`config.mk`:
```
export PLATFORM = asap7
export DESIGN_NAME = piso_tx_arbiter
export DESIGN_NICKNAME = d
export VERILOG_FILES = /design/src/rtl/piso_tx_arbiter.sv
export SDC_FILE = /design/constraint.sdc
export NUM_CORES = 1
export LEC_CHECK = 0
export ABC_AREA = 1
export BUFFER_PORTS_ARGS = -buffer_cell BUFx4_ASAP7_75t_R
export CORE_UTILIZATION = 45
export CORNER = BC
export CTS_CLUSTER_DIAMETER = 10
export DETAILED_ROUTE_END_ITERATION = 6
export GPL_ROUTABILITY_DRIVEN = 1
export PLACE_DENSITY = 0.82
export SLEW_MARGIN = 20
export SYNTH_ARGS = -nofsm -noshare
export SYNTH_HDL_FRONTEND = slang
export SYNTH_SLANG_ARGS = --single-unit
```
`constraint.sdc`:
```
# times in ps, capacitances in fF
create_clock -name clk -period 330 [get_ports clk]
set_input_delay 33 -clock clk [delete_from_list [all_inputs] [get_ports clk]]
set_output_delay 33 -clock clk [all_outputs]
set_load 1 [all_outputs]
```
`src/rtl/piso_tx_arbiter.sv`:
```
// Round-robin arbiter that feeds one of four requesters' words into a downstream PISO.
// It issues one LOAD cycle per word, followed by WIDTH SHIFT cycles that carry the serial-bit status.
module piso_tx_arbiter #(
  parameter int WIDTH = 3
) (
  input  logic                 clk,
  input  logic                 reset,
  input  logic [3:0]           req,
  input  logic [4*WIDTH-1:0]   data_in,
  output logic [3:0]           ack,
  output logic                 piso_load,
  output logic [WIDTH-1:0]     piso_data,
  output logic [1:0]           grant_id,
  output logic                 busy,
  output logic                 bit_valid,
  output logic [3:0]           bit_cnt,
  output logic                 frame_done
);

  typedef enum logic [1:0] {IDLE, LOAD, SHIFT} state_t;

  localparam logic [3:0] LAST_BIT = 4'(WIDTH - 1);

  state_t     state;
  logic [1:0] last_grant;
  logic [1:0] winner;
  logic       any_req;
  logic       decide;

  // The search begins one past the last grant. On the fourth step it wraps back to the last grant itself.
  function automatic logic [1:0] rr_pick(input logic [3:0] r, input logic [1:0] last);
    logic [1:0] idx;
    logic       found;
    rr_pick = last;
    found   = 1'b0;
    for (int k = 1; k <= 4; k++) begin
      idx = last + 2'(k);
      if (!found && r[idx]) begin
        rr_pick = idx;
        found   = 1'b1;
      end
    end
  endfunction

  assign winner  = rr_pick(req, last_grant);
  assign any_req = |req;
  assign decide  = (state == IDLE) || (state == SHIFT && bit_cnt == LAST_BIT);

  always_ff @(posedge clk or negedge reset) begin
    if (!reset) begin
      state      <= IDLE;
      last_grant <= 2'd3;
      ack        <= '0;
      piso_load  <= 1'b0;
      piso_data  <= '0;
      grant_id   <= '0;
      busy       <= 1'b0;
      bit_valid  <= 1'b0;
      bit_cnt    <= '0;
      frame_done <= 1'b0;
    end else begin
      ack        <= '0;
      piso_load  <= 1'b0;
      bit_valid  <= 1'b0;
      bit_cnt    <= '0;
      frame_done <= 1'b0;

      unique case (state)
        LOAD: begin
          state     <= SHIFT;
          bit_valid <= 1'b1;
        end
        SHIFT: begin
          if (bit_cnt != LAST_BIT) begin
            bit_valid  <= 1'b1;
            bit_cnt    <= bit_cnt + 4'd1;
            frame_done <= (bit_cnt + 4'd1 == LAST_BIT);
          end
        end
        default: ;
      endcase

      // The decision edge is either an idle edge or the edge that ends the last serial bit.
      if (decide) begin
        if (any_req) begin
          state      <= LOAD;
          grant_id   <= winner;
          last_grant <= winner;
          piso_data  <= data_in[winner*WIDTH +: WIDTH];
          piso_load  <= 1'b1;
          ack        <= 4'b0001 << winner;
          busy       <= 1'b1;
        end else begin
          state <= IDLE;
          busy  <= 1'b0;
        end
      end
    end
  end

endmodule

```
==> results of run 1 <==
-- layer usage --
layer  wire (um)  up-vias
M1             -      509
M2           114      665
M3           171       47
M4            22       18
M5            16        0
M6             0        0
M7             0        -
-- logic make-up (layout without fill, tap and decap cells) --
kind of cell,count (synthesis),count (layout)
and+or+nand+nor,51,51
buffers and inverters,35,73
other,1,21
DFF,21,21
AOI/OAI and AO/OA,30,30
-- stage by stage --
stage | cell area [um^2] | setup WS [ps] | hold slack, ps
3_3_place_gp | 23.90 | 131.8 | 40.43
4_1_cts | 24.35 | 123.1 | 0.4877
5_1_grt | 24.42 | 115.7 | 11.72
2_1_floorplan | 19.23 | 142.2 | 7.208
6_report | 24.42 | 121.5 | 9.749
3_5_place_dp | 23.90 | 128.0 | 41.11
-- flip-flops by register name, summed over array words and instances (netlist names) --
signal,cells
grant_id,2
busy,1
bit_valid,1
piso_data,3
frame_done,1
piso_load,1
bit_cnt,4
last_grant,2
state,2
ack,4
-- cell usage in the layout, fill, tap and decap left out, drive strengths merged, types with 2 or more instances in the layout --
master      n
NAND2      16
AND2        5
NOR2       21
BUF        39
INV        34
AND3        5
AOI21      13
TIEHI      21
OAI21       8
AO21        7
DFFASRHQN  21
OR2         2
-- final cells by class --
class | count | area, um^2 | share of cell area
multi-input cells | 81 | 8.544 | 0.3499
flip-flops and latches | 21 | 7.961 | 0.3260
repair buffers | 35 | 3.543 | 0.1451
inverters | 34 | 1.662 | 0.06806
well taps | 46 | 1.341 | 0.05493
tie cells | 21 | 0.9185 | 0.03761
clock buffers | 4 | 0.4520 | 0.01851
-- worst max-delay path by stage --
stage | start | endpoint | slack, ps | depth (start not counted)
after global placement | last_grant[0] | piso_data[0] | 132 | 9
after global routing | last_grant[0] | piso_data[0] | 116 | 9
after CTS | last_grant[0] | piso_data[0] | 123 | 9
final | last_grant[0] | piso_data[0] | 122 | 9
after detailed placement | last_grant[0] | piso_data[0] | 128 | 9
after floorplan | last_grant[1] | piso_data[0] | 142 | 10
-- where the power goes --
part           leakage (nW)  internal (W)  total [W]  switching (W)
clock network         0.359     0.0000329  0.0000627      0.0000298
registers              2.32      0.000140   0.000172      0.0000323
logic                  9.21      0.000139   0.000322       0.000183
total                  11.9      0.000312   0.000557       0.000245
-- synth_stat cells (all sizes together) --
cell type   n  area [um^2]
AND2        5       0.4957
AND3        5       0.4374
AO21        7       0.6124
AOI21      13        1.516
BUF         1       0.1458
DFFASRHQN  21        7.961
INV        34        1.662
NAND2      16        1.633
NAND3       1       0.1604
NOR2       21        2.070
NOR3        1       0.2916
OA21        1       0.1021
OA211       1       0.1166
OAI21       8       0.9331
OR2         2       0.1750
TIEHI       1      0.04374
-- what timing repair did --
item / CTS / global route
endpoints found under the hold margin: 0 / 2
hold buffers: 0 / 1
resized for setup: 0 / 0
setup endpoints to repair: 0 / 0
==> impl_table.tex, run 1 <==
\begin{tabular}{lr}
\hline
Metric & Value \\
\hline
\multicolumn{2}{l}{\textbf{Setup path}} \\
\quad Worst endpoint required time & 352 ps \\
\quad Maximum single-stage delay on the critical path & 68 ps \\
\quad CP max stage cell & DFFASRHQNx1 \\
\quad Startpoint of the lowest-slack register-to-register path & last\_grant[0] \\
\quad Maximum fanout along the worst path & 10 \\
\quad Worst Path Buf+Inv & 1 \\
\quad Setup slack of the most critical reg-to-reg path & 122 ps \\
\quad Capturing element type of the critical path & register \\
\quad Crit path arrival time & 231 ps \\
\quad Cell Chain, Critical Path & AOI21x1, NOR2x1, OAI21x1, NAND2x2, INVx5, NOR2x2, NOR2x1, NAND2x1, NAND2x2 \\
\quad Path type of the worst setup path & reg -> reg \\
\quad Depth of the most critical reg-to-reg path & 9 \\
\quad Capture instance of the worst register-to-register path & piso\_data[0] \\
\quad Category of the worst setup path launch point & register \\
\quad Worst path top cell family by delay & simple AND/OR/NAND/NOR gates \\
\multicolumn{2}{l}{\textbf{Cells and area}} \\
\quad Number of diodes added for antenna fixing & 0 \\
\quad Area growth, synth to finish & 33.04\% \\
\quad Share of cells above drive strength 1 & 0.3214 \\
\quad Fill cell total of the finished layout & 212 \\
\quad Post-layout nets & 215 \\
\quad Finished Layout Cells & 242 \\
\quad Post-layout utilization of the core & 0.6224 \\
\multicolumn{2}{l}{\textbf{Drt}} \\
\quad Number of detailed-routing iterations run before antenna repair & 2 \\
\quad Number of antenna-violating nets in the routed design & 0 \\
\quad Average detailed-routed wire length per instance & 1.343 um \\
\quad Per-cell via count in the routed design & 5.120 \\
\quad Detailed Route Iter0 Violations & 9 \\
\quad Routed Wire Length & 325 um \\
\quad Residual DRC & 0 \\
\quad Total vias in the final route & 1,239 \\
\multicolumn{2}{l}{\textbf{Die}} \\
\quad Starting density of the core & 0.4678 \\
\quad Area enclosed by the die boundary & 70.33 um\^{}2 \\
\quad Number of cell rows & 23 \\
\quad Die height & 8.386 um \\
\quad Die extent in x & 8.386 um \\
\quad Core region area & 39.23 um\^{}2 \\
\quad Count of pins on the block boundary & 35 \\
\multicolumn{2}{l}{\textbf{CTS}} \\
\quad Post-CTS Repair Setup Buffers & 0 \\
\quad Clock buffer count from CTS & 3 \\
\quad Source-to-sink clock delay at the later pin of the worst-skew pair & 35 ps \\
\quad CTS H-tree lvls & 1 \\
\quad Clock tree from TritonCTS & done \\
\quad CTS sink cnt & 21 \\
\quad Clock tree buffer depth & 2 \\
\quad Reg clk slew, reported paths & 26 ps \\
\quad Clock root buffer & BUFx2 \\
\multicolumn{2}{l}{\textbf{STA}} \\
\quad Timing-limited maximum frequency & 4797 MHz \\
\quad Max transition margin & 0.8143 \\
\quad Worst Tran Pin Value & 59.43 ps \\
\quad Final hold violation count & 0 \\
\quad Post-layout min period & 208.5 ps \\
\quad Number of max-slew violations in the final report & 0 \\
\quad Worst setup skew after layout & 2.696 ps \\
\quad Final setup fails & 0 \\
\quad RSZ-0062 raised after global routing & false \\
\quad Fin crit share & 0.6317 \\
\quad Final total negative setup slack & 0 ps \\
\multicolumn{2}{l}{\textbf{Synthesis}} \\
\quad Cell area after technology mapping & 18.36 um\^{}2 \\
\quad Synth Instances & 138 \\
\quad Adder-cell share of the synthesized area & 0 \\
\quad Warnings from Yosys & 1 \\
\quad Simple-gate share of the synthesized area & 0.2867 \\
\quad Compound-cell area share of the yosys netlist & 0.1787 \\
\quad \#FFs+latches synth & 21 \\
\quad XOR/XNOR share of the synthesized area & 0 \\
\quad Seq/Total Area, Yosys & 0.4337 \\
\quad Distinct cell type count after synthesis & 23 \\
\quad Main combinational cell family by area after synthesis & simple AND/OR/NAND/NOR gates \\
\quad Avg Cell Area, Syn & 0.1330 um\^{}2 \\
\multicolumn{2}{l}{\textbf{Global route}} \\
\quad GR Util M2 & 0.1205 \\
\quad M3 Track Usage GR & 0.1398 \\
\quad Vias in the first global route & 1,347 \\
\quad Total GRT Usage & 0.06354 \\
\quad Most utilized layer in the global route result & M3 \\
\quad Maximum number of pins on one net before global-route repair & 22 \\
\quad Overflow after GRT & 0 \\
\quad First-pass GRT wire length & 557 um \\
\quad M4 track demand over resource & 0.02101 \\
\multicolumn{2}{l}{\textbf{Power}} \\
\quad PD cells & 22,820 nW/um\^{}2 \\
\quad Worst voltage drop across the vdd grid & 0.005899 V \\
\quad Pwr Total & 0.0005572 W \\
\quad Leakage dissipation & 11.89 nW \\
\multicolumn{2}{l}{\textbf{Placed design}} \\
\quad Count of input and output buffers & 34 \\
\quad Final Wtd Congestion & 0.5294 \\
\quad Post-Place Cells & 237 \\
\quad Total half-perimeter wirelength after legalization and detailed placement & 285.2 um \\
\multicolumn{2}{l}{\textbf{Flow run}} \\
\quad Max Cap Viol & 0 \\
\multicolumn{2}{l}{\textbf{Worst hold path}} \\
\quad Min-Delay Path Class & in -> async \\
\multicolumn{2}{l}{\textbf{Outcome}} \\
\quad Status & complete, no violations \\
\hline
\end{tabular}
(Power assumes the default switching activity.)
==> run 2, diff against run 1 <==
Settings changed: ABC_AREA 1 to 0, PLACE_DENSITY 0.82 to 0.85.
Clock period 330 ps to 190 ps, I/O delays scaled along.
==> run 2 against run 1 <==
Against the previous run: synthesized cell count shrank 12%; worst setup slack lost 120 ps; clock power rose by 74%; sequential power is 67% higher; first-iteration DRC count grew 140%; register-to-register slack got worse by 120 ps; synthesized area down 5.6%; design area down 0.72%; critical path depth down 3; clock skew rose by 0.35 ps; largest power group unchanged; highest routed layer unchanged.
==> impl_table.tex, run 2 <==
\begin{tabular}{lr}
\hline
Metric & Value \\
\hline
\multicolumn{2}{l}{\textbf{Outcome}} \\
\quad Status & complete, no violations \\
\multicolumn{2}{l}{\textbf{Global route}} \\
\quad Total GRT Usage & 0.05998 \\
\quad Maximum number of pins on one net before global-route repair & 20 \\
\quad Vias in the first global route & 1,250 \\
\quad Overflow after GRT & 0 \\
\quad First-pass GRT wire length & 524 um \\
\multicolumn{2}{l}{\textbf{Power}} \\
\quad Power share of the combinational group & 0.585 \\
\quad Net switching fraction of the power & 0.3552 \\
\quad Reported net switching power & 0.0003395 W \\
\quad Sequential share of power & 0.300 \\
\quad PD cells & 39,410 nW/um\^{}2 \\
\quad Portion of total power attributed to the clock network & 0.114 \\
\quad Worst voltage drop across the vdd grid & 0.01016 V \\
\quad Leakage dissipation & 12.57 nW \\
\quad Int Power & 0.0006162 W \\
\multicolumn{2}{l}{\textbf{Synthesis}} \\
\quad Most instantiated cells after synthesis & INVx1, DFFASRHQNx1, AND2x2, OA211x2, AO21x1 \\
\quad Main area contributors after synthesis & DFFASRHQNx1, AND2x2, INVx1 \\
\quad Synth area leader & DFFASRHQNx1 \\
\quad \#FFs+latches synth & 21 \\
\quad Avg Cell Area, Syn & 0.1420 um\^{}2 \\
\quad Ys async rst share & 1.000 \\
\quad Synth Instances & 122 \\
\quad Most instantiated library cell after synthesis & INVx1 \\
\quad Distinct cell type count after synthesis & 26 \\
\quad Cell area after technology mapping & 17.32 um\^{}2 \\
\quad Seq/Total Area, Yosys & 0.4596 \\
\quad Warnings from Yosys & 1 \\
\quad Top-area cell type share of the netlist area & 0.4596 \\
\quad Most instantiated flip-flop cell in the synthesis netlist & DFFASRHQNx1 \\
\multicolumn{2}{l}{\textbf{CTS}} \\
\quad Clock buffer count from CTS & 3 \\
\quad Clock tree buffer depth & 2 \\
\quad CTS sink cnt & 21 \\
\quad Source-to-sink clock delay at the later pin of the worst-skew pair & 35 ps \\
\quad CTS H-tree lvls & 1 \\
\quad Clock tree from TritonCTS & done \\
\quad Reg clk slew, reported paths & 27 ps \\
\quad Clock root buffer & BUFx2 \\
\multicolumn{2}{l}{\textbf{Die}} \\
\quad Number of cell rows & 22 \\
\quad Die extent in x & 8.204 um \\
\quad Die height & 8.204 um \\
\quad Area enclosed by the die boundary & 67.31 um\^{}2 \\
\quad Count of pins on the block boundary & 35 \\
\quad Core region area & 36.57 um\^{}2 \\
\quad Starting density of the core & 0.4737 \\
\multicolumn{2}{l}{\textbf{Setup path}} \\
\quad Worst endpoint required time & 212 ps \\
\quad Cell Chain, Critical Path & BUFx6f, NAND2x2, OA211x2, OA21x2, OA221x2, AOI211x1 \\
\quad Worst path top cell family by delay & compound AO/OA/AOI/OAI gates \\
\quad Capturing element type of the critical path & register \\
\quad Maximum fanout along the worst path & 6 \\
\quad Startpoint of the lowest-slack register-to-register path & last\_grant[0] \\
\quad Depth of the most critical reg-to-reg path & 6 \\
\quad Worst Path Buf+Inv & 1 \\
\quad Path type of the worst setup path & reg -> reg \\
\quad CP max stage cell & DFFASRHQNx1 \\
\quad Category of the worst setup path launch point & register \\
\quad Capture instance of the worst register-to-register path & piso\_data[1] \\
\quad Crit path arrival time & 209 ps \\
\quad Maximum single-stage delay on the critical path & 46 ps \\
\quad Setup slack of the most critical reg-to-reg path & 3 ps \\
\multicolumn{2}{l}{\textbf{STA}} \\
\quad Final worst hold slack & 6.090 ps \\
\quad Timing-limited maximum frequency & 5356 MHz \\
\quad Worst setup skew after layout & 3.043 ps \\
\quad Fin crit share & 0.9827 \\
\quad Number of max-slew violations in the final report & 0 \\
\quad Worst Tran Pin Value & 61.23 ps \\
\quad Post-layout min period & 186.7 ps \\
\quad Max transition margin & 0.8086 \\
\quad Final hold violation count & 0 \\
\quad Final setup fails & 0 \\
\multicolumn{2}{l}{\textbf{Drt}} \\
\quad Residual DRC & 0 \\
\quad Per-cell via count in the routed design & 5.583 \\
\quad Routed Wire Length & 333 um \\
\quad M2 layer wirelength in the final routing & 115 um \\
\quad Wire length on M3 & 167 um \\
\quad Average detailed-routed wire length per instance & 1.417 um \\
\quad Number of detailed-routing iterations run before antenna repair & 2 \\
\quad Detailed Route Iter0 Violations & 22 \\
\quad Total vias in the final route & 1,312 \\
\quad Number of antenna-violating nets in the routed design & 0 \\
\quad Detailed-routed wire length on M4 & 27 um \\
\multicolumn{2}{l}{\textbf{Cells and area}} \\
\quad Post-layout utilization of the core & 0.6631 \\
\quad Fill cell total of the finished layout & 192 \\
\quad Register area & 7.961 um\^{}2 \\
\quad Share of cells above drive strength 1 & 0.4712 \\
\quad Largest registers & ack: 4 flops, bit\_cnt: 4 flops, piso\_data: 3 flops \\
\quad Number of diodes added for antenna fixing & 0 \\
\quad Area growth, synth to finish & 39.98\% \\
\quad Post-layout nets & 210 \\
\quad Area taken by multi-input logic gates & 7.669 um\^{}2 \\
\quad Highest-count cells in the layout ignoring fill and taps & BUFx4, INVx1, DFFASRHQNx1, TIEHIx1, AND2x2 \\
\quad Most frequent standard cell in the layout excluding fill and tap cells & BUFx4 \\
\multicolumn{2}{l}{\textbf{Worst hold path}} \\
\quad Terminating pin of the worst hold path & piso\_data[1] \\
\quad Min-Delay Path Class & in -> reg \\
\quad Cell depth of the worst min-delay path & 3 \\
\quad Hold path startpoint & data\_in[1] \\
\multicolumn{2}{l}{\textbf{Flow run}} \\
\quad Max Cap Viol & 0 \\
\multicolumn{2}{l}{\textbf{Placed design}} \\
\quad Total half-perimeter wirelength after legalization and detailed placement & 263 um \\
\quad Final Wtd Congestion & 0.4785 \\
\quad Count of input and output buffers & 34 \\
\hline
\end{tabular}
-- run 2: cell count changes in the layout (fill, tap and decap cells not counted), moves of 3 or more --
cell | before | now
AOI21x1 | 13 | 3
OAI21x1 | 8 | 4
OA21x2 | 1 | 6
NOR2x1 | 17 | 1
BUFx2 | 4 | 7
NOR2x2 | 4 | 0
AND2x2 | 4 | 14
NAND2x1 | 12 | 4
INVx2 | 3 | 0
OA211x2 | 1 | 8
BUFx3 | 0 | 10
-- run 2: tightest hold or removal path: stages --
cell and delay, ps:
BUFx4 16, NAND2x1 9, AOI211x1 11
-- run 2: kinds of logic after synthesis --
| group | Yosys count | synth area share |
|---|---|---|
| xor gates and xnor gates | 1 | 0.009259 |
| buffers and inverters | 31 | 0.09512 |
| AOI/OAI and AO/OA | 36 | 0.2593 |
| and+or+nand+nor | 32 | 0.1742 |
| other | 1 | 0.002525 |
| DFF | 21 | 0.4596 |
-- run 2: worst max path at each step --
stage                       start            to  slack [ps]  depth (start not counted)
finish              last_grant[0]  piso_data[1]           3                          6
global route        last_grant[0]  piso_data[1]      -0.005                          6
floorplan           last_grant[1]  piso_data[1]           4                          6
global placement    last_grant[0]  piso_data[1]           8                          6
CTS                 last_grant[0]  piso_data[1]         0.2                          6
detailed placement  last_grant[0]  piso_data[1]           4                          6
-- run 2: power by group through the flow --
stage               clock network, W  logic [W]  registers, W
global placement                   0   0.000513      0.000291
detailed placement                 0   0.000521      0.000292
global route                0.000112   0.000582      0.000290
CTS                         0.000109   0.000537      0.000287
finish                      0.000109   0.000560      0.000287
floorplan                          0   0.000371      0.000297
-- run 2: final cells by class --
cell class	instances	share of cell area
flip-flops and latches	21	0.3283
multi-input cells	69	0.3163
repair buffers	49	0.1972
well taps	44	0.05292
inverters	27	0.04871
tie cells	21	0.03788
clock buffers	4	0.01864
-- run 2: repair_timing --
| item | 4_1_cts | 5_1_grt |
|---|---|---|
| pin swaps | 1 | 4 |
| gates resized for setup | 0 | 0 |
| hold endpoints to repair | 21 | 0 |
| setup endpoints to repair | 1 | 1 |
| hold buffers | 4 | 0 |
| setup buffers | 2 | 4 |
-- run 2: metrics by stage --
stage,instance area (um^2),setup TNS [ps],setup slack [ps],total power [W],instances
after detailed placement,22.98,0,3.873,0.0008127,221
after floorplan,18.20,0,3.889,0.0006677,142
after global placement,22.98,0,7.957,0.0008034,221
after global routing,24.25,-0.005135,-0.005135,0.0009845,235
after CTS,23.90,0,0.1836,0.0009335,231
final,24.25,0,3.287,0.0009557,235
-- run 2: routing by layer --
layer | share of wire | vias to the layer above | track usage
M4 | 0.081 | 24 | 0.01536
M5 | 0.069 | 0 | 0.02964
M1 | - | 518 | -
M6 | 0 | 0 | 0
M2 | 0.35 | 692 | 0.1303
M7 | 0 | - | 0
M3 | 0.50 | 78 | 0.1196
==> run 3, diff against run 2 <==
==> constraint.sdc (replaced) <==
# times in ps, capacitances in fF
create_clock -name clk -period 190 [get_ports clk]
set_input_delay 9.5 -clock clk [delete_from_list [all_inputs] [get_ports clk]]
set_output_delay 9.5 -clock clk [all_outputs]
set_load 1 [all_outputs]
==> run 3 against run 2 <==
Against the previous run: critical path depth stayed put; design area stayed put; wire length is 2.7% lower; sequential share of layout area stayed put; clock-buffer cell count stayed put; sequential cell count stayed put; via count is 0.38% higher; core utilization stayed put; cell count stayed put; worst setup slack better by 0.14 ps; clock skew is 0.29 ps lower; critical path type unchanged; largest cell class unchanged.
==> impl_table.tex, run 3 (synthesized netlist as in run 2, its figures left out) <==
\begin{tabular}{lr}
\hline
Metric & Value \\
\hline
\multicolumn{2}{l}{\textbf{Outcome}} \\
\quad Status & complete, no violations \\
\multicolumn{2}{l}{\textbf{Cells and area}} \\
\quad Share of cells above drive strength 1 & 0.4712 \\
\quad Highest-count cells in the layout ignoring fill and taps & BUFx4, INVx1, DFFASRHQNx1, TIEHIx1, AND2x2 \\
\quad Most frequent standard cell in the layout excluding fill and tap cells & BUFx4 \\
\quad Area growth, synth to finish & 39.98\% \\
\quad Finished Layout Cells & 235 \\
\quad Largest registers & ack: 4 flops, bit\_cnt: 4 flops, piso\_data: 3 flops \\
\quad Post-layout nets & 210 \\
\quad Number of diodes added for antenna fixing & 0 \\
\quad Fill cell total of the finished layout & 196 \\
\multicolumn{2}{l}{\textbf{CTS}} \\
\quad CTS H-tree lvls & 1 \\
\quad Clock tree buffer depth & 2 \\
\quad CTS sink cnt & 21 \\
\quad Source-to-sink clock delay at the later pin of the worst-skew pair & 35 ps \\
\quad Clock tree from TritonCTS & done \\
\quad Reg clk slew, reported paths & 27 ps \\
\quad Clock buffer count from CTS & 3 \\
\quad Clock root buffer & BUFx2 \\
\multicolumn{2}{l}{\textbf{Setup path}} \\
\quad Cell Chain, Critical Path & BUFx6f, NAND2x2, OA211x2, OA21x2, OA221x2, AOI211x1 \\
\quad Crit path arrival time & 208 ps \\
\quad Startpoint of the lowest-slack register-to-register path & last\_grant[0] \\
\quad CP max stage cell & DFFASRHQNx1 \\
\quad Category of the worst setup path launch point & register \\
\quad Maximum single-stage delay on the critical path & 46 ps \\
\quad Maximum fanout along the worst path & 6 \\
\quad Depth of the most critical reg-to-reg path & 6 \\
\quad Path type of the worst setup path & reg -> reg \\
\quad Capture instance of the worst register-to-register path & piso\_data[1] \\
\quad Capturing element type of the critical path & register \\
\quad Setup slack of the most critical reg-to-reg path & 3 ps \\
\quad Worst endpoint required time & 212 ps \\
\multicolumn{2}{l}{\textbf{Global route}} \\
\quad Maximum number of pins on one net before global-route repair & 22 \\
\quad Vias in the first global route & 1,238 \\
\quad Overflow after GRT & 0 \\
\quad Total GRT Usage & 0.05877 \\
\quad First-pass GRT wire length & 519 um \\
\multicolumn{2}{l}{\textbf{STA}} \\
\quad Number of max-slew violations in the final report & 0 \\
\quad Worst setup skew after layout & 2.756 ps \\
\quad Final total negative setup slack & 0 ps \\
\quad Fin crit share & 0.9819 \\
\quad Post-layout min period & 186.6 ps \\
\quad RSZ-0062 raised after global routing & false \\
\quad Timing-limited maximum frequency & 5360 MHz \\
\quad Final hold violation count & 0 \\
\quad Final setup fails & 0 \\
\quad Worst Tran Pin Value & 67.49 ps \\
\quad Max transition margin & 0.7891 \\
\multicolumn{2}{l}{\textbf{Die}} \\
\quad Starting density of the core & 0.4737 \\
\quad Core region area & 36.57 um\^{}2 \\
\quad Number of cell rows & 22 \\
\quad Area enclosed by the die boundary & 67.31 um\^{}2 \\
\quad Count of pins on the block boundary & 35 \\
\quad Die extent in x & 8.204 um \\
\quad Die height & 8.204 um \\
\multicolumn{2}{l}{\textbf{Drt}} \\
\quad Residual DRC & 0 \\
\quad Routed Wire Length & 324 um \\
\quad Wire length on M3 & 164 um \\
\quad Number of antenna-violating nets in the routed design & 0 \\
\quad Number of detailed-routing iterations run before antenna repair & 3 \\
\quad M2 layer wirelength in the final routing & 114 um \\
\quad Detailed Route Iter0 Violations & 21 \\
\quad Total vias in the final route & 1,317 \\
\quad Per-cell via count in the routed design & 5.604 \\
\quad Top Metal Used & M5 \\
\quad Detailed-routed wire length on M4 & 24 um \\
\quad Average detailed-routed wire length per instance & 1.379 um \\
\multicolumn{2}{l}{\textbf{Worst hold path}} \\
\quad Cell depth of the worst min-delay path & 4 \\
\quad Min-Delay Path Class & in -> reg \\
\quad Terminating pin of the worst hold path & piso\_data[1] \\
\quad Hold path startpoint & data\_in[10] \\
\multicolumn{2}{l}{\textbf{Placed design}} \\
\quad Total half-perimeter wirelength after legalization and detailed placement & 263 um \\
\quad Post-Place Cells & 221 \\
\quad Count of input and output buffers & 34 \\
\quad Final Wtd Congestion & 0.4785 \\
\multicolumn{2}{l}{\textbf{Flow run}} \\
\quad Max Cap Viol & 0 \\
\multicolumn{2}{l}{\textbf{Power}} \\
\quad Leakage dissipation & 12.57 nW \\
\quad Worst voltage drop across the vdd grid & 0.01016 V \\
\quad PD cells & 39,390 nW/um\^{}2 \\
\hline
\end{tabular}
## run 3: cell counts in the layout (fill, tap and decap cells not counted)
Identical to the previous run, type by type.
## run 3: metrics by stage
step / power, W / hold WS (ps) / instance area (um^2) / utilization / worst slack [ps]
CTS: 0.0009334 / 3.770 / 23.90 / 0.6535 / 0.1836
global route: 0.0009841 / 2.866 / 24.25 / 0.6631 / 0.02154
floorplan: 0.0006677 / -16.29 / 18.20 / - / 3.889
detailed placement: 0.0008127 / 18.15 / 22.98 / 0.6284 / 3.873
global placement: 0.0008034 / 18.35 / 22.98 / 0.6284 / 7.957
finish: 0.0009550 / 3.368 / 24.25 / 0.6631 / 3.430
## run 3: worst max path at each step
stage                         endpoint     startpoint  depth (start not counted)  slack (ps)
final                     piso_data[1]  last_grant[0]                          6           3
after global routing      piso_data[1]  last_grant[0]                          6        0.02
after CTS                 piso_data[1]  last_grant[0]                          6         0.2
after detailed placement  piso_data[1]  last_grant[0]                          6           4
after global placement    piso_data[1]  last_grant[0]                          6           8
after floorplan           piso_data[1]  last_grant[1]                          6           4
## run 3: final cells by class
cell class / count / area, um^2 / share of cell area
Tap cell: 44 / 1.283 / 0.05292
Multi-Input combinational cell: 69 / 7.669 / 0.3163
Sequential cell: 21 / 7.961 / 0.3283
Inverter: 27 / 1.181 / 0.04871
Timing Repair Buffer: 49 / 4.782 / 0.1972
Clock buffer: 4 / 0.4520 / 0.01864
Tie cell: 21 / 0.9185 / 0.03788
## run 3: repair_timing
| item | CTS | global route |
|---|---|---|
| resized for setup | 0 | 0 |
| hold buffers | 4 | 0 |
| endpoints found under the setup margin | 1 | 1 |
| hold endpoints to repair | 23 | 0 |
| setup buffers | 2 | 4 |
| pin swaps | 1 | 4 |
## run 3: power by group
part | switching [W] | leakage [nW] | total [W] | internal [W]
sequential | 0.0000394 | 2.35 | 0.000287 | 0.000248
combinational | 0.000248 | 9.86 | 0.000559 | 0.000311
clock | 0.0000518 | 0.359 | 0.000109 | 0.0000571
## run 3: worst max-delay path: cells and delay by family (launching register included)
family	cells	cell delay (ps)
simple gates	1	10
flops	1	46
buf+inv	1	17
compound gates	4	99
## run 3: layer usage
metal  vias up  global-route usage
M1         518                   -
M2         695              0.1285
M3          80              0.1158
M4          24             0.01536
M5           0             0.02964
M6           0                   0
M7           -                   0
